`config.mk`:
```
export PLATFORM = asap7
export DESIGN_NAME = pc_unit
export DESIGN_NICKNAME = d
export VERILOG_FILES = /design/src/rtl/pc_unit.sv
export SDC_FILE = /design/constraint.sdc
export NUM_CORES = 1
export LEC_CHECK = 0
export BUFFER_PORTS_ARGS = -buffer_cell BUFx2_ASAP7_75t_R
export CORE_ASPECT_RATIO = 1.75
export CORE_MARGIN = 1
export CORE_UTILIZATION = 40
export CORNER = BC
export CTS_BUF_LIST = BUFx8_ASAP7_75t_R
export DETAILED_ROUTE_END_ITERATION = 10
export HOLD_SLACK_MARGIN = 12.0
export PLACE_DENSITY = 0.71
export SLEW_MARGIN = 10
export SYNTH_ARGS = -nofsm -noshare
export SYNTH_HDL_FRONTEND = slang
export SYNTH_SLANG_ARGS = --single-unit
```
`constraint.sdc`:
```
# times in ps, capacitances in fF
create_clock -name clk -period 370 [get_ports clk]
set_input_delay 18.5 -clock clk [delete_from_list [all_inputs] [get_ports clk]]
set_output_delay 18.5 -clock clk [all_outputs]
set_load 0.5 [all_outputs]
```
`src/rtl/pc_unit.sv`:
```
// rtl/pc_unit.sv - fetch-stage program counter with exception redirect, jumps, branches and a return-address stack
module pc_unit #(
  parameter int                ADDR_W    = 32,
  parameter int                INC       = 1,
  parameter logic [ADDR_W-1:0] RESET_PC  = '0,
  parameter logic [ADDR_W-1:0] EXC_VEC   = 'h10,
  parameter int                J_W       = 26,
  parameter int                B_W       = 16,
  parameter int                BR_REL    = 1,
  parameter int                RAS_DEPTH = 4
) (
  input  logic              clk,
  input  logic              rst,
  input  logic              stall,
  input  logic              exc,
  input  logic              ret,
  input  logic              call,
  input  logic              j_label,
  input  logic [J_W-1:0]    j_address,
  input  logic              b_label,
  input  logic              zero,
  input  logic [B_W-1:0]    b_address,
  output logic [ADDR_W-1:0] pc_out,
  output logic [ADDR_W-1:0] pc_next,
  output logic [ADDR_W-1:0] epc_out,
  output logic              ras_empty,
  output logic              ras_full,
  output logic              ras_underflow
);

  localparam int PTR_W = $clog2(RAS_DEPTH);
  localparam int CNT_W = $clog2(RAS_DEPTH + 1);

  logic [ADDR_W-1:0] pc_q, epc_q, seq, jt, bt, b_ext;
  logic [ADDR_W-1:0] ras_mem [RAS_DEPTH];
  logic [PTR_W-1:0]  top_q, top_inc, top_dec;
  logic [CNT_W-1:0]  cnt_q;
  logic              uf_q, do_push, do_pop, do_uf, epc_cap;

  assign seq = pc_q + ADDR_W'(INC);

  if (J_W >= ADDR_W) begin : g_jt_trunc
    assign jt = j_address[ADDR_W-1:0];
  end else begin : g_jt_ext
    assign jt = {{(ADDR_W-J_W){1'b0}}, j_address};
  end

  if (B_W >= ADDR_W) begin : g_b_trunc
    assign b_ext = b_address[ADDR_W-1:0];
  end else if (BR_REL != 0) begin : g_b_sext
    assign b_ext = {{(ADDR_W-B_W){b_address[B_W-1]}}, b_address};
  end else begin : g_b_zext
    assign b_ext = {{(ADDR_W-B_W){1'b0}}, b_address};
  end

  if (BR_REL != 0) begin : g_bt_rel
    assign bt = seq + b_ext;
  end else begin : g_bt_abs
    assign bt = b_ext;
  end

  // Circular stack: top_q indexes the newest entry; a push when full overwrites the oldest.
  assign top_inc = (top_q == PTR_W'(RAS_DEPTH-1)) ? '0 : top_q + PTR_W'(1);
  assign top_dec = (top_q == '0) ? PTR_W'(RAS_DEPTH-1) : top_q - PTR_W'(1);

  assign ras_empty     = (cnt_q == '0);
  assign ras_full      = (cnt_q == CNT_W'(RAS_DEPTH));
  assign ras_underflow = uf_q;
  assign pc_out        = pc_q;
  assign epc_out       = epc_q;

  always_comb begin
    pc_next = seq;
    do_push = 1'b0;
    do_pop  = 1'b0;
    do_uf   = 1'b0;
    epc_cap = 1'b0;
    if (exc) begin
      pc_next = EXC_VEC;
      epc_cap = 1'b1;
    end else if (stall) begin
      pc_next = pc_q;
    end else if (ret) begin
      if (!ras_empty) begin
        pc_next = ras_mem[top_q];
        do_pop  = 1'b1;
      end else begin
        do_uf = 1'b1;
      end
    end else if (call) begin
      pc_next = jt;
      do_push = 1'b1;
    end else if (j_label) begin
      pc_next = jt;
    end else if (b_label && zero) begin
      pc_next = bt;
    end
  end

  always_ff @(posedge clk or posedge rst) begin
    if (rst) begin
      pc_q  <= RESET_PC;
      epc_q <= '0;
      top_q <= '0;
      cnt_q <= '0;
      uf_q  <= 1'b0;
    end else begin
      pc_q <= pc_next;
      uf_q <= do_uf;
      if (epc_cap) epc_q <= pc_q;
      if (do_push) begin
        top_q <= top_inc;
        if (!ras_full) cnt_q <= cnt_q + CNT_W'(1);
      end else if (do_pop) begin
        top_q <= top_dec;
        cnt_q <= cnt_q - CNT_W'(1);
      end
    end
  end

  // Entry storage carries no reset; the rst guard keeps a push from landing while reset is held.
  always_ff @(posedge clk) begin
    if (do_push && !rst) ras_mem[top_inc] <= seq;
  end

endmodule

```
**Word level (Yosys, flattened, before mapping)**

Memory sizes are Yosys's and may differ from the RTL's.
Index checks and enable logic that the tools add are counted.

- Register bits after elaboration: 70
- RAM bits: 128
- Input port bits: 51
- Output and inout port bits: 99
- Logic and storage cells: 51
- Memories: 1

Memories:

| memory | depth | bits a word | read ports | clocked after Yosys merged registers in | write ports | line | RTL |
|---|---|---|---|---|---|---|---|
| ras_mem | 4 | 32 | 1 | 0 | 1 | 35 | `logic [ADDR_W-1:0] ras_mem [RAS_DEPTH];` |

- Add/subtract/negate cells: 6
- Equality and inequality tests: 3
- Multiplexer cells: 29
- Reductions and logical operators: 7

Operator list:

| kind | count |
|---|---|
| 2-to-1 mux 32 bit | 7 |
| adder 32 x 1 -> 32 bit (second input constant) | 1 |
| adder 32 bit | 1 |
| 2-to-1 mux 1 bit | 15 |
| 2-to-1 mux 3 bit | 3 |
| 2-to-1 mux 2 bit | 4 |
| adder 3 x 1 -> 3 bit (second input constant) | 1 |
| equality test 3 bit (second input constant) | 1 |
| logical NOT 3 bit | 1 |
| subtractor 3 x 1 -> 3 bit (second input constant) | 1 |
| adder 2 x 1 -> 2 bit (second input constant) | 1 |
| equality test 2 bit (second input constant) | 1 |
| logical AND 1 bit | 2 |
| logical NOT 2 bit | 1 |
| != test 2 bit (second input constant) | 1 |
| AND reduction 2 bit | 1 |
| nonzero test 2 bit | 1 |
| subtractor 2 x 1 -> 2 bit (second input constant) | 1 |
| logical NOT 1 bit | 1 |

**Longest topological paths before layout**

Gate-level depths: netlist of run 1.

- Depth in word-level cells: 8
- Mapped depth: 16
- Mapped depth without buffers: 14

**Worst setup path before layout of run 1**

OpenSTA, ideal clock, no wires.

- Kind: reg2out
- Start: register pc_q[0], in the netlist pc_out[0]
- End: output pc_next[30]
- Arrival: 394.8 ps
- Path slack: -43.3 ps
- Stages on the path, launching flop included: 15
- Path through: DFFASRHQNx1 -> BUFx2 -> XOR2x2 -> INVx1 -> FAx1 -> AO22x1 -> AOI22x1 -> OR4x1 -> AO221x1 -> AO31x2 -> AO222x2 -> AO221x1 -> NAND2x1 -> AND5x1 -> AO221x1

- Word-level cells in the longest chain between the ends: 8
- Elaborated cells between the ends (all ways): 9
- Those cells by class: add/sub (2); mux (7)

Ends and longest elaborated chain:

| item | line | RTL |
|---|---|---|
| from (decl) | 34 | `logic [ADDR_W-1:0] pc_q, epc_q, seq, jt, bt, b_ext;` |
| from (signal assigned) | 108 | `pc_q <= pc_next;` |
| adder 32 x 1 -> 32 bit (*) | 40 | `assign seq = pc_q + ADDR_W'(INC);` |
| adder 32 bit | 57 | `assign bt = seq + b_ext;` |
| 2-to-1 mux 32 bit | 95 | `end else if (b_label && zero) begin` |
| 2-to-1 mux 32 bit | 93 | `end else if (j_label) begin` |
| 2-to-1 mux 32 bit | 90 | `end else if (call) begin` |
| 2-to-1 mux 32 bit (*) | 83 | `end else if (ret) begin` |
| 2-to-1 mux 32 bit (*) | 81 | `end else if (stall) begin` |
| 2-to-1 mux 32 bit (*) | 78 | `if (exc) begin` |
| to (decl) | 24 | `output logic [ADDR_W-1:0] pc_next,` |

Every way passes the cells marked *; elsewhere a longest branch is shown, timed or not.

**Worst setup path in the final report of run 1**

Ends and elaborated chain as after synthesis.

==> metrics.md, run 1 <==
| Metric | Value |
|---|---|
| Register clock-pin slew on the reported worst setup and hold paths | `roughly 15 ps` |
| Type of the worst setup path | `flip-flop to primary output` |
| Via count of the first global-routing pass | `around 16000` |
| Flip-flop cell with the highest count after synthesis | `DFFHQNx1_ASAP7_75t_R` |
| CP required | `roughly 350 ps` |
| HPWL after DPL | `around 4000 um` |
| Last element of the critical path | `pc_next[30]` |
| Cell repeated most along the worst path | `BUFx6f_ASAP7_75t_R` |
| Buffering stage count on the worst path with inverters included | `5` |
| Number of instances in the synthesized netlist | `around 1700` |
| Port buffer count | `between 100 and 150` |
| Seq. cell area | `~64 sq um` |
| Top achievable clock speed | `2.18 GHz` |
| Worst Path Arrival | `~440 ps` |
| Global-route usage over all layers | `a little over a tenth` |
| Final cycle utilization of the critical path | `124%` |
| Finished Cell Area | `about 240 sq um` |
| Die Y | `31.7 um` |
| Number of nets in the layout | `around 2100` |
| Hold slack | `approximately 15 ps` |
| Synth cell types | `41` |
| Placement row count | `109` |
| Average cell area after synthesis | `approximately 0.12 sq um` |
| Worst Max-Slew Pin Slew | `about 200 ps` |
| R2R Setup Slk | `-27 ps` |
| Worst Skew | `~4.8 ps` |
| Leakage | `roughly 160 nW` |
| Total design power | `between 0.003 and 0.004 W` |
| Clock root buffer master | `BUFx8_ASAP7_75t_R` |
| Final hold violations | `0` |
| Cell Area, Placed | `around 230 sq um` |
| Ratio of cells with drive above 1 in the final layout | `between 40% and 50%` |
| Setup ws final | `-87.7 ps` |
| Clock network latency to the later pin of the worst-skew pair | `approximately 53 ps` |
| Syn Std Cell Area | `roughly 200 sq um` |
| Count of final setup violators | `45` |
| R2R depth | `15` |
| Pin count of the biggest net entering global routing | `75` |
| Level count of the clock H-tree | `4` |
| Floorplan Core Area | `499 sq um` |
| Number of buffers added by the clock tree synthesis step | `17` |
| Area of the die | `around 600 sq um` |
| # DRC | `0` |
| Pre-CTS setup slack | `-31.6 ps` |
| Average wire per cell in the routed design | `2.44 um` |
| TritonRoute pass-1 iters | `4` |
| End of the worst register-to-register path | `pc_out[16]` |
| Beginning of the worst register-to-register path | `pc_out[0]` |
| First-iteration detailed-routing DRC count | `457` |
| Reported max-cap violation count | `0` |
| Area taken by multi-input logic gates | `122 sq um` |
| Final TNS setup | `-2108 ps` |
| Number of pins exceeding their max-slew limit in the final report | `0` |
| Horizontal die dimension | `around 19 um` |
| Clock sinks | `between 150 and 200` |
| Worst VDD drop | `around 5 mV` |
| Min-delay worst type | `primary input to flip-flop` |
| Congestion Overflow GR | `0` |
| Async SR Flop Fraction | `35.4%` |
| Relative area change from synthesis to final layout | `19.5%` |
| Layout fillers | `2594` |
| Unrepaired setup endpoints after global routing | `yes` |
| Worst setup SP type | `flip-flop` |
| CTS tree | `done` |
| Cell with the biggest individual delay on the critical path | `DFFASRHQNx1_ASAP7_75t_R` |
| Sequential share of the synthesized area | `about a third` |
| Crit-path max FO | `4` |
| Tmin final | `458 ps` |
| Cells along the critical path | `BUFx3, BUFx6f, OR4x1, BUFx6f, BUFx6f, OR3x1, AO21x1, AO21x1, AO221x2, AO31x2, AO222x2, AO221x1, NAND2x1, AND5x1, AO221x1, BUFx3` |
| Yosys warning count | `1` |
| Post-route antenna net violation count | `0` |
| Power per unit of standard cell area | `roughly 16000 mW/mm^2` |
| Number of ports placed on the die boundary | `150` |
| Crit path launch | `pc_out[0]` |
| Diodes inserted | `0` |
| Violations in the final reports | `setup timing` |
| Final weighted congestion of routability-driven global placement | `a little over 0.6` |
| Worst path depth | `16` |
| Total number of vias | `16800` |
| Max transition margin | `38.1%` |
| Status | `finished, violations left` |
| Clock tree buffer depth | `2` |
| Effective utilization at floorplan | `between 40% and 50%` |
| Peak per-stage delay on the critical path | `between 40 and 50 ps` |
| Final routed wirelength across all metal layers | `between 5000 and 6000 um` |
| Category of cells accounting for the largest share of critical-path delay | `compound AO/OA/AOI/OAI gates` |
| Per-cell via count in the routed design | `7.50` |
| Kind of end point of the critical path | `primary output` |
| Global-route wire length before repair | `between 8000 and 9000 um` |
| Number of storage elements in the synthesis netlist | `198` |
tightest hold or removal path: cells and delay by family:
family	cells	cell delay, ps
AOI/OAI and AO/OA	3	36
buffers and inverters	2	24
report_power, final:
group	total [W]	switching [W]	internal (W)
combinational	0.00191	0.000856	0.00105
clock	0.000580	0.000306	0.000274
sequential	0.00130	0.000154	0.00115
total	0.00379	0.00132	0.00247
cell usage after synthesis, types with 2 or more instances:
master	n	area (sq um)
AOI21x1_ASAP7_75t_R	18	2.10
AO31x2_ASAP7_75t_R	4	0.933
NOR3x1_ASAP7_75t_R	10	1.60
MAJx2_ASAP7_75t_R	4	0.525
AO21x1_ASAP7_75t_R	196	17.1
AND4x1_ASAP7_75t_R	19	1.94
XOR2x2_ASAP7_75t_R	6	0.962
XNOR2x1_ASAP7_75t_R	3	0.525
AO221x1_ASAP7_75t_R	16	2.33
OA211x2_ASAP7_75t_R	113	13.2
DFFASRHQNx1_ASAP7_75t_R	70	26.5
OAI22x1_ASAP7_75t_R	2	0.292
AO32x1_ASAP7_75t_R	5	0.583
FAx1_ASAP7_75t_R	2	0.408
XNOR2x2_ASAP7_75t_R	71	11.4
OA31x2_ASAP7_75t_R	3	0.656
OR5x1_ASAP7_75t_R	15	1.75
OR3x1_ASAP7_75t_R	79	6.91
NAND3x1_ASAP7_75t_R	6	0.962
AOI22x1_ASAP7_75t_R	5	0.729
BUFx3_ASAP7_75t_R	6	0.525
AND3x1_ASAP7_75t_R	46	4.02
OR2x2_ASAP7_75t_R	31	2.71
OR4x1_ASAP7_75t_R	26	2.65
NAND2x1_ASAP7_75t_R	147	12.9
BUFx2_ASAP7_75t_R	120	8.75
AO22x1_ASAP7_75t_R	6	0.787
AO211x2_ASAP7_75t_R	4	0.933
AOI211x1_ASAP7_75t_R	3	0.525
AND2x2_ASAP7_75t_R	101	8.84
AND5x1_ASAP7_75t_R	3	0.350
OAI21x1_ASAP7_75t_R	23	2.68
INVx1_ASAP7_75t_R	163	7.13
AOI221x1_ASAP7_75t_R	4	0.816
OA21x2_ASAP7_75t_R	109	11.1
BUFx6f_ASAP7_75t_R	2	0.292
DFFHQNx1_ASAP7_75t_R	128	37.3
NOR2x1_ASAP7_75t_R	92	8.05
stage by stage:
step	utilization, %	instances
floorplan	-	1733
global placement	46.5	2173
detailed placement	46.5	2173
CTS	48.3	2242
global route	48.4	2247
finish	48.4	2247
what timing repair did:
action / 4_1_cts / 5_1_grt
hold buffers: 26 / 0
setup buffers: 12 / 9
setup endpoints to repair: 43 / 51
gates resized for setup: 34 / 8
pin swaps: 51 / 27
endpoints found under the hold margin: 19 / 0
sequential cells by signal (all words and copies together), names as in the netlist:
register       flops
cnt_q              3
epc_out           32
ras_underflow      1
top_q              2
pc_out            32
ras_mem          128
worst min path at each step:
| stage | endpoint | depth (start not counted) | start | slack (ps) |
|---|---|---|---|---|
| after global routing | pc_out[24] | 5 | j_address[24] | 13 |
| final | pc_out[24] | 5 | j_address[24] | 15 |
| after global placement | top_q[1] | 2 | rst | 22 |
| after floorplan | ras_underflow | 2 | stall | 28 |
| after detailed placement | top_q[1] | 2 | rst | 22 |
| after CTS | pc_out[24] | 5 | j_address[24] | 13 |
layout make-up:
type / instances / share of cell area [%]
Tie cell: 70 / 1.27
Timing Repair Buffer: 392 / 14.0
Multi-Input combinational cell: 1174 / 50.6
Clock buffer: 21 / 1.52
Inverter: 163 / 2.96
Sequential cell: 198 / 26.4
Clock inverter: 11 / 0.555
Tap cell: 218 / 2.63
cell usage in the layout (no fill, tap or decap), types with 6 or more instances in the layout:
cell type / n
BUFx6f_ASAP7_75t_R: 27
DFFHQNx1_ASAP7_75t_R: 128
XOR2x2_ASAP7_75t_R: 6
AO21x1_ASAP7_75t_R: 195
INVx1_ASAP7_75t_R: 165
AOI21x1_ASAP7_75t_R: 18
OR3x1_ASAP7_75t_R: 77
OR4x1_ASAP7_75t_R: 26
AO221x1_ASAP7_75t_R: 15
NAND2x1_ASAP7_75t_R: 147
AND3x1_ASAP7_75t_R: 46
XNOR2x2_ASAP7_75t_R: 71
OR5x1_ASAP7_75t_R: 15
BUFx8_ASAP7_75t_R: 21
TIEHIx1_ASAP7_75t_R: 70
BUFx3_ASAP7_75t_R: 214
NOR3x1_ASAP7_75t_R: 8
OR2x2_ASAP7_75t_R: 31
OA211x2_ASAP7_75t_R: 113
OA21x2_ASAP7_75t_R: 109
AND2x2_ASAP7_75t_R: 99
NAND3x1_ASAP7_75t_R: 6
OAI21x1_ASAP7_75t_R: 23
BUFx2_ASAP7_75t_R: 149
AND4x1_ASAP7_75t_R: 19
NOR2x1_ASAP7_75t_R: 90
DFFASRHQNx1_ASAP7_75t_R: 70
routing by layer:
metal | routed length (um) | GRT usage (%)
M2 | 1840 | 22.8
M3 | 2910 | 24.5
M4 | 569 | 2.24
M5 | 166 | 3.00
M6 | 0 | 0
M7 | 2 | 0.0461
cells by family (layout without fill, tap and decap cells):
group	Yosys count	after routing	share of synthesized area, %
simple gates	576	576	26.1
flops	198	198	31.6
xor+xnor	80	80	6.37
fa+ha+maj	6	6	0.462
compound gates	512	512	27.2
other cells	1	70	0.0216
buf+inv	291	587	8.26
Power figures use the tool's default switching activity.
==> inputs of run 2 (changes only) <==
--- a/config.mk
+++ b/config.mk
@@ -12,6 +12,7 @@
 export CORNER = BC
 export CTS_BUF_LIST = BUFx8_ASAP7_75t_R
 export DETAILED_ROUTE_END_ITERATION = 10
+export GPL_TIMING_DRIVEN = 0
 export HOLD_SLACK_MARGIN = 12.0
 export PLACE_DENSITY = 0.71
 export SLEW_MARGIN = 10
==> run 2 against run 1 <==
  * The flow still finishes with violations (setup timing)
  * Cell area down 1.1%
  * Routed wire length increased by 12%
  * Non-clock buffer count decreased by 26
  * Die area is the same
  * Clock skew grew 0.45 ps
  * Critical path depth did not move
  * Maximum frequency shrank 4.3%
  * Total power up 0.75%
  * Clock power grew 4.1%
  * Critical endpoint unchanged
  * Highest routed layer is now M5
==> metrics.md, run 2 (synthesized netlist as in run 1, its figures left out) <==
| Metric | Value |
|---|---|
| Clock sinks | `198 (unchanged)` |
| Switching power summed over all nets | `0.00140 W (was 0.00132 W)` |
| Min-delay worst type | `primary input to flip-flop (unchanged)` |
| Register clock-pin slew on the reported worst setup and hold paths | `17 ps (was 15 ps)` |
| Total design power | `0.00382 W (was 0.00379 W)` |
| Total number of vias | `17400 (was 16800)` |
| Power per unit of standard cell area | `16000 mW/mm^2 (was 15700 mW/mm^2)` |
| Total length of routed M4 wires | `637 um (was 569 um)` |
| Fraction of power spent switching nets | `36.8% (was 34.7%)` |
| Setup ws final | `-108 ps (was -87.7 ps)` |
| Buffering stage count on the worst path with inverters included | `5 (unchanged)` |
| Number of cells after detailed placement | `2097 (was 2173)` |
| Most used cells in the layout excluding fill and tap cells | `BUFx2_ASAP7_75t_R, AO21x1_ASAP7_75t_R, INVx1_ASAP7_75t_R (was BUFx3_ASAP7_75t_R, AO21x1_ASAP7_75t_R, INVx1_ASAP7_75t_R)` |
| Final TNS setup | `-2866 ps (was -2108 ps)` |
| Part of the total power dissipated in sequential elements | `34.3% (was 34.4%)` |
| Unrepaired setup endpoints after global routing | `yes (unchanged)` |
| Category of cells accounting for the largest share of critical-path delay | `simple AND/OR/NAND/NOR gates (was compound AO/OA/AOI/OAI gates)` |
| Cell Count, Final, Fillers Out | `2221 (was 2247)` |
| Area of the die | `603 sq um (unchanged)` |
| Most frequent standard cell in the layout excluding fill and tap cells | `BUFx2_ASAP7_75t_R (was BUFx3_ASAP7_75t_R)` |
| Type of the worst setup path | `flip-flop to primary output (unchanged)` |
| Post-route antenna net violation count | `0 (unchanged)` |
| Cell Area, Placed | `223 sq um (was 232 sq um)` |
| Relative area change from synthesis to final layout | `18.2% (was 19.5%)` |
| Number of buffers added by the clock tree synthesis step | `17 (unchanged)` |
| Finished Cell Area | `239 sq um (was 242 sq um)` |
| Max transition margin | `70.9% (was 38.1%)` |
| TritonRoute pass-1 iters | `5 (was 4)` |
| Top achievable clock speed | `2.09 GHz (was 2.18 GHz)` |
| Proportion of power drawn by the clock network | `15.8% (was 15.3%)` |
| Die Y | `31.7 um (unchanged)` |
| Worst path depth | `16 (unchanged)` |
| Count of final setup violators | `49 (was 45)` |
| Clock tree buffer depth | `2 (unchanged)` |
| Status | `finished, violations left (unchanged)` |
| # DRC | `0 (unchanged)` |
| Via count of the first global-routing pass | `15900 (was 15600)` |
| Worst Max-Slew Pin Slew | `93.1 ps (was 198 ps)` |
| Level count of the clock H-tree | `4 (unchanged)` |
| Cell with the biggest individual delay on the critical path | `DFFASRHQNx1_ASAP7_75t_R (unchanged)` |
| Clock root buffer master | `BUFx8_ASAP7_75t_R (unchanged)` |
| Global-route usage over all layers | `12.1% (was 10.9%)` |
| Area taken by multi-input logic gates | `123 sq um (was 122 sq um)` |
| Final cycle utilization of the critical path | `129% (was 124%)` |
| Effective utilization at floorplan | `40.5% (unchanged)` |
| Ratio of cells with drive above 1 in the final layout | `43.2% (was 43.4%)` |
| Worst Path Arrival | `460 ps (was 439 ps)` |
| Pin count of the biggest net entering global routing | `37 (was 75)` |
| WL M3 | `3360 um (was 2910 um)` |
| Seq. cell area | `63.9 sq um (unchanged)` |
| Number of ports placed on the die boundary | `150 (unchanged)` |
| Hold slack | `15.8 ps (was 15.2 ps)` |
| Diodes inserted | `0 (unchanged)` |
| Average wire per cell in the routed design | `2.77 um (was 2.44 um)` |
| Cell depth of the worst min-delay path | `4 (was 5)` |
| Tmin final | `478 ps (was 458 ps)` |
| Kind of end point of the critical path | `primary output (unchanged)` |
| Horizontal die dimension | `19.0 um (unchanged)` |
| Peak per-stage delay on the critical path | `43 ps (about the same)` |
| Port buffer count | `144 (was 149)` |
| Floorplan Core Area | `499 sq um (unchanged)` |
| CTS tree | `done (unchanged)` |
| Worst VDD drop | `4.67 mV (was 4.99 mV)` |
| Clock network latency to the later pin of the worst-skew pair | `54 ps (was 53 ps)` |
| Worst Skew | `5.30 ps (was 4.85 ps)` |
| Cells along the critical path | `BUFx6f, OR5x1, BUFx3, OR3x1, BUFx6f, OR3x1, BUFx6f, XNOR2x2, OR2x6, OR3x1, AO222x2, AO221x1, OR2x2, AND5x1, AO221x1, BUFx3 (was BUFx3, BUFx6f, OR4x1, BUFx6f, BUFx6f, OR3x1, AO21x1, AO21x1, AO221x2, AO31x2, AO222x2, AO221x1, NAND2x1, AND5x1, AO221x1, BUFx3)` |
| Leakage | `152 nW (was 158 nW)` |
| Flip-flop count of the largest register, all copies and words added | `128 (unchanged)` |
| Violations in the final reports | `setup timing (unchanged)` |
| Crit-path max FO | `9 (was 4)` |
| HPWL after DPL | `4770 um (was 4030 um)` |
| Gate power share | `49.9% (was 50.3%)` |
| Final routed wirelength across all metal layers | `6150 um (was 5490 um)` |
| Final weighted congestion of routability-driven global placement | `0.646 (was 0.622)` |
| Number of pins exceeding their max-slew limit in the final report | `0 (unchanged)` |
| Placement row count | `109 (unchanged)` |
| Per-cell via count in the routed design | `7.81 (was 7.50)` |
| Number of nets in the layout | `2043 (was 2069)` |
| First-iteration detailed-routing DRC count | `436 (was 457)` |
| CP required | `352 ps (about the same)` |
| Register bank with the most flops | `ras_mem (unchanged)` |
| Routed length on M2 | `1860 um (was 1840 um)` |
| Final hold violations | `0 (unchanged)` |
| Worst setup SP type | `flip-flop (unchanged)` |
| Reported max-cap violation count | `0 (unchanged)` |
| Layout fillers | `2615 (was 2594)` |
| Global-route wire length before repair | `8960 um (was 8320 um)` |
| Internal Pwr Total | `0.00241 W (was 0.00247 W)` |
| Congestion Overflow GR | `0 (unchanged)` |
| R2R depth | `17 (was 15)` |
[run 2: per-layer routing]
layer	part of all wire, %	GRT usage, %
M7	0	0
M6	0	0
M5	4.8	4.27
M4	10	2.59
M3	55	28.4
M2	30	22.8
[run 2: tightest hold or removal path: stages]
cell	delay, ps
BUFx2_ASAP7_75t_R	11
BUFx2_ASAP7_75t_R	13
OA21x2_ASAP7_75t_R	16
OA211x2_ASAP7_75t_R	23
[run 2: final cells by class]
| type | instances | area share (%) |
|---|---|---|
| multi-input combinational | 1174 | 51.4 |
| buffer | 127 | 4.23 |
| timing repair buffer | 239 | 8.16 |
| inverter | 163 | 3.00 |
| tie | 70 | 1.28 |
| clock inverter | 14 | 1.24 |
| tap | 218 | 2.66 |
| clock buffer | 18 | 1.32 |
| sequential | 198 | 26.7 |
[run 2: final timing paths]
check | end | startpoint | slack [ps]
max in group asynchronous | pc_out[8] | rst | 301
max | pc_next[30] | pc_out[1] | -108
min reg2reg | ras_mem[2][5] | ras_mem[2][5] | 45
max reg2reg | pc_out[24] | pc_out[1] | -46
min | pc_out[13] | j_address[13] | 16
min in group asynchronous | top_q[1] | rst | 18
[run 2: power groups by stage]
stage          Sequential, W  Combinational [W]  Clock (W)
6_report             0.00131            0.00190   0.000604
5_1_grt              0.00132            0.00196   0.000628
4_1_cts              0.00131            0.00187   0.000607
3_5_place_dp         0.00134            0.00180          0
3_3_place_gp         0.00134            0.00179          0
2_1_floorplan        0.00132            0.00151          0
[run 2: metrics by stage]
stage          util, %  setup WS, ps
2_1_floorplan        -         -22.6
3_3_place_gp      44.6         -77.7
3_5_place_dp      44.7         -79.0
4_1_cts           47.4          -110
5_1_grt           47.9          -117
6_report          47.9          -108
[run 2: repair_timing]
action,CTS,global route
pin swaps,44,45
hold buffers,29,0
resized for setup,47,16
endpoints found under the hold margin,40,0
setup endpoints to repair,55,51
setup buffers,45,19
==> inputs of run 3 (changes only) <==
--- a/config.mk
+++ b/config.mk
@@ -8,13 +8,13 @@
 export BUFFER_PORTS_ARGS = -buffer_cell BUFx2_ASAP7_75t_R
 export CORE_ASPECT_RATIO = 1.75
 export CORE_MARGIN = 1
-export CORE_UTILIZATION = 40
+export CORE_UTILIZATION = 56
 export CORNER = BC
 export CTS_BUF_LIST = BUFx8_ASAP7_75t_R
 export DETAILED_ROUTE_END_ITERATION = 10
 export GPL_TIMING_DRIVEN = 0
 export HOLD_SLACK_MARGIN = 12.0
-export PLACE_DENSITY = 0.71
+export PLACE_DENSITY = 0.93
 export SLEW_MARGIN = 10
 export SYNTH_ARGS = -nofsm -noshare
 export SYNTH_HDL_FRONTEND = slang
==> run 3 against run 2 <==
  * The run still ends with setup timing unresolved
  * Routed wire length increased by 1.2%
  * Via count increased by 7.4%
  * Sequential share of layout area decreased by 0.29 points
  * Largest cell class unchanged
  * Hold slack got worse by 3.1 ps
  * First-iteration DRC count increased by 41%
  * Total power increased by 0.95%
  * Sequential cell count unchanged
==> metrics.md, run 3 (synthesized netlist as in run 1, its figures left out) <==
| Metric | Value |
|---|---|
| Average wire per cell in the routed design | `2.80 um (was 2.77 um)` |
| Global-route wire length before repair | `8770 um (was 8960 um)` |
| Category of cells accounting for the largest share of critical-path delay | `simple AND/OR/NAND/NOR gates (unchanged)` |
| Tmin final | `491 ps (was 478 ps)` |
| Leakage | `157 nW (was 152 nW)` |
| Global-route usage over all layers | `15.8% (was 12.1%)` |
| Cell depth of the worst min-delay path | `4 (unchanged)` |
| Worst setup SP type | `flip-flop (unchanged)` |
| Final routed wirelength across all metal layers | `6220 um (was 6150 um)` |
| Port buffer count | `144 (unchanged)` |
| Flip-flop count of the largest register, all copies and words added | `128 (unchanged)` |
| M2 layer usage reported by global route | `29.6% (was 22.8%)` |
| Cell repeated most along the worst path | `BUFx3_ASAP7_75t_R` |
| Level count of the clock H-tree | `4 (unchanged)` |
| R2R Setup Slk | `-64 ps (was -46 ps)` |
| Post-route antenna net violation count | `0 (unchanged)` |
| Total design power | `0.00385 W (was 0.00382 W)` |
| R2R depth | `17 (unchanged)` |
| Placement row count | `92 (was 109)` |
| Area of the die | `444 sq um (was 603 sq um)` |
| Setup ws final | `-121 ps (was -108 ps)` |
| Die Y | `27.1 um (was 31.7 um)` |
| Violations in the final reports | `setup timing (unchanged)` |
| TritonRoute pass-1 iters | `6 (was 5)` |
| Status | `finished, violations left (unchanged)` |
| Type of the worst setup path | `flip-flop to primary output (unchanged)` |
| Number of ports placed on the die boundary | `150 (unchanged)` |
| Max transition margin | `74.6% (was 70.9%)` |
| Congestion Overflow GR | `0 (unchanged)` |
| CTS tree | `done (unchanged)` |
| End of the worst register-to-register path | `pc_out[30] (was pc_out[24])` |
| Final cycle utilization of the critical path | `133% (was 129%)` |
| Cells along the critical path | `BUFx3, OR5x1, BUFx3, OR3x1, BUFx6f, OR3x1, BUFx6f, OR4x1, XNOR2x2, OR4x1, OR2x2, AO221x1, OR2x2, BUFx3, NAND2x1, AO221x1, BUFx3 (was BUFx6f, OR5x1, BUFx3, OR3x1, BUFx6f, OR3x1, BUFx6f, XNOR2x2, OR2x6, OR3x1, AO222x2, AO221x1, OR2x2, AND5x1, AO221x1, BUFx3)` |
| Number of nets in the layout | `2077 (was 2043)` |
| Number of pins exceeding their max-slew limit in the final report | `0 (unchanged)` |
| Clock root buffer master | `BUFx8_ASAP7_75t_R (unchanged)` |
| Cell Count, Final, Fillers Out | `2221 (unchanged)` |
| Cell with the biggest individual delay on the critical path | `DFFASRHQNx1_ASAP7_75t_R (unchanged)` |
| M4 Usage GRT | `3.84% (was 2.59%)` |
| Effective utilization at floorplan | `56.9% (was 40.5%)` |
| First-iteration detailed-routing DRC count | `616 (was 436)` |
| Reported max-cap violation count | `0 (unchanged)` |
| Crit-path max FO | `6 (was 9)` |
| Total number of vias | `18600 (was 17400)` |
| CP required | `352 ps (about the same)` |
| Horizontal die dimension | `16.4 um (was 19.0 um)` |
| Diodes inserted | `0 (unchanged)` |
| Buffering stage count on the worst path with inverters included | `6 (was 5)` |
| Worst Path Arrival | `473 ps (was 460 ps)` |
| Register bank with the most flops | `ras_mem (unchanged)` |
| Clock sinks | `198 (unchanged)` |
| Via count of the first global-routing pass | `16300 (was 15900)` |
| Register clock-pin slew on the reported worst setup and hold paths | `16 ps (was 17 ps)` |
| Worst VDD drop | `6.65 mV (was 4.67 mV)` |
| Final weighted congestion of routability-driven global placement | `0.664 (was 0.646)` |
| Clock network latency to the later pin of the worst-skew pair | `54 ps (about the same)` |
| Pin count of the biggest net entering global routing | `38 (was 37)` |
| Clock tree buffer depth | `2 (unchanged)` |
| Top achievable clock speed | `2.04 GHz (was 2.09 GHz)` |
| Beginning of the worst register-to-register path | `pc_out[0] (was pc_out[1])` |
| Floorplan Core Area | `355 sq um (was 499 sq um)` |
| Hold slack | `12.7 ps (was 15.8 ps)` |
| Worst Skew | `6.41 ps (was 5.30 ps)` |
| Ratio of cells with drive above 1 in the final layout | `44.4% (was 43.2%)` |
| Peak per-stage delay on the critical path | `44 ps (was 43 ps)` |
| Final hold violations | `0 (unchanged)` |
| GR Util M3 | `35.3% (was 28.4%)` |
| Number of buffers added by the clock tree synthesis step | `17 (unchanged)` |
| Power per unit of standard cell area | `16000 mW/mm^2 (about the same)` |
| Min-delay worst type | `primary input to flip-flop (unchanged)` |
| Unrepaired setup endpoints after global routing | `yes (unchanged)` |
| HPWL after DPL | `4410 um (was 4770 um)` |
| Most used cells in the layout excluding fill and tap cells | `BUFx2_ASAP7_75t_R, AO21x1_ASAP7_75t_R, INVx1_ASAP7_75t_R (unchanged)` |
| Grt peak-use layer | `M3 (unchanged)` |
| Worst hold endpoint | `pc_out[17] (was pc_out[13])` |
| Most frequent standard cell in the layout excluding fill and tap cells | `BUFx2_ASAP7_75t_R (unchanged)` |
| Worst Max-Slew Pin Slew | `81.4 ps (was 93.1 ps)` |
| Kind of end point of the critical path | `primary output (unchanged)` |
| Worst path depth | `17 (was 16)` |
| Relative area change from synthesis to final layout | `19.5% (was 18.2%)` |
| Count of final setup violators | `53 (was 49)` |
| Critical hold path startpoint | `j_address[17] (was j_address[13])` |
| Per-cell via count in the routed design | `8.39 (was 7.81)` |
| Number of cells after detailed placement | `2063 (was 2097)` |
| # DRC | `0 (unchanged)` |
==> run 3: cell count changes in the layout (fill, tap and decap cells not counted), sizes merged <==
cell / previous run / this run
INV: 170 / 171
BUF: 384 / 417
==> run 3: worst max path at each step <==
stage          slack, ps      start     endpoint
2_1_floorplan        -23  pc_out[0]  pc_next[30]
3_3_place_gp         -72  pc_out[0]  pc_next[30]
3_5_place_dp         -77  pc_out[0]  pc_next[21]
4_1_cts             -111  pc_out[0]  pc_next[29]
5_1_grt             -125  pc_out[0]  pc_next[28]
6_report            -121  pc_out[0]  pc_next[30]
==> run 3: worst reg2reg max path, stage by stage (launching register included) <==
cell                     delay [ps]
DFFASRHQNx1_ASAP7_75t_R          44
BUFx3_ASAP7_75t_R                17
OR5x1_ASAP7_75t_R                33
BUFx3_ASAP7_75t_R                19
OR3x1_ASAP7_75t_R                26
BUFx6f_ASAP7_75t_R               16
OR3x1_ASAP7_75t_R                29
BUFx6f_ASAP7_75t_R               17
OR4x1_ASAP7_75t_R                37
XNOR2x2_ASAP7_75t_R              26
OR4x1_ASAP7_75t_R                32
OR2x2_ASAP7_75t_R                19
AO221x1_ASAP7_75t_R              24
OR2x2_ASAP7_75t_R                21
BUFx3_ASAP7_75t_R                14
NAND2x1_ASAP7_75t_R               7
AO221x1_ASAP7_75t_R              23
BUFx3_ASAP7_75t_R                15
==> run 3: power breakdown <==
group,internal [W],switching [W]
Clock,0.000244,0.000347
Sequential,0.00115,0.000166
Combinational,0.00103,0.000914
==> run 3: per-stage QoR <==
step | worst slack, ps | util [%] | TNS [ps] | instance area, sq um
5_1_grt | -125 | 68.0 | -3784 | 242
4_1_cts | -111 | 66.4 | -2930 | 236
3_3_place_gp | -72.3 | 62.3 | -2172 | 222
6_report | -121 | 68.0 | -3455 | 242
3_5_place_dp | -77.3 | 62.5 | -2271 | 222
2_1_floorplan | -22.6 | - | -284 | 206
==> run 3: cell type report <==
cell class / instances / area (sq um)
Multi-Input combinational cell: 1174 / 123
Fill cell: 1502 / 114
Sequential cell: 198 / 63.9
Timing Repair Buffer: 275 / 23.1
Buffer: 125 / 9.97
Inverter: 163 / 7.16
Tap cell: 184 / 5.37
Clock inverter: 15 / 3.08
Tie cell: 70 / 3.06
Clock buffer: 17 / 2.97
==> run 3: routing by layer <==
layer | up-vias | wire (um)
M1 | 6344 | -
M2 | 9587 | 1530
M3 | 2222 | 3220
M4 | 458 | 962
M5 | 18 | 487
M6 | 4 | 14
M7 | - | 8
==> run 3: repair_timing <==
item	in CTS	in global routing
pin swaps	63	75
setup buffers	56	51
cloned	2	1
hold endpoints to repair	47	0
setup endpoints to repair	55	53
resized for setup	33	48
hold buffers	22	0
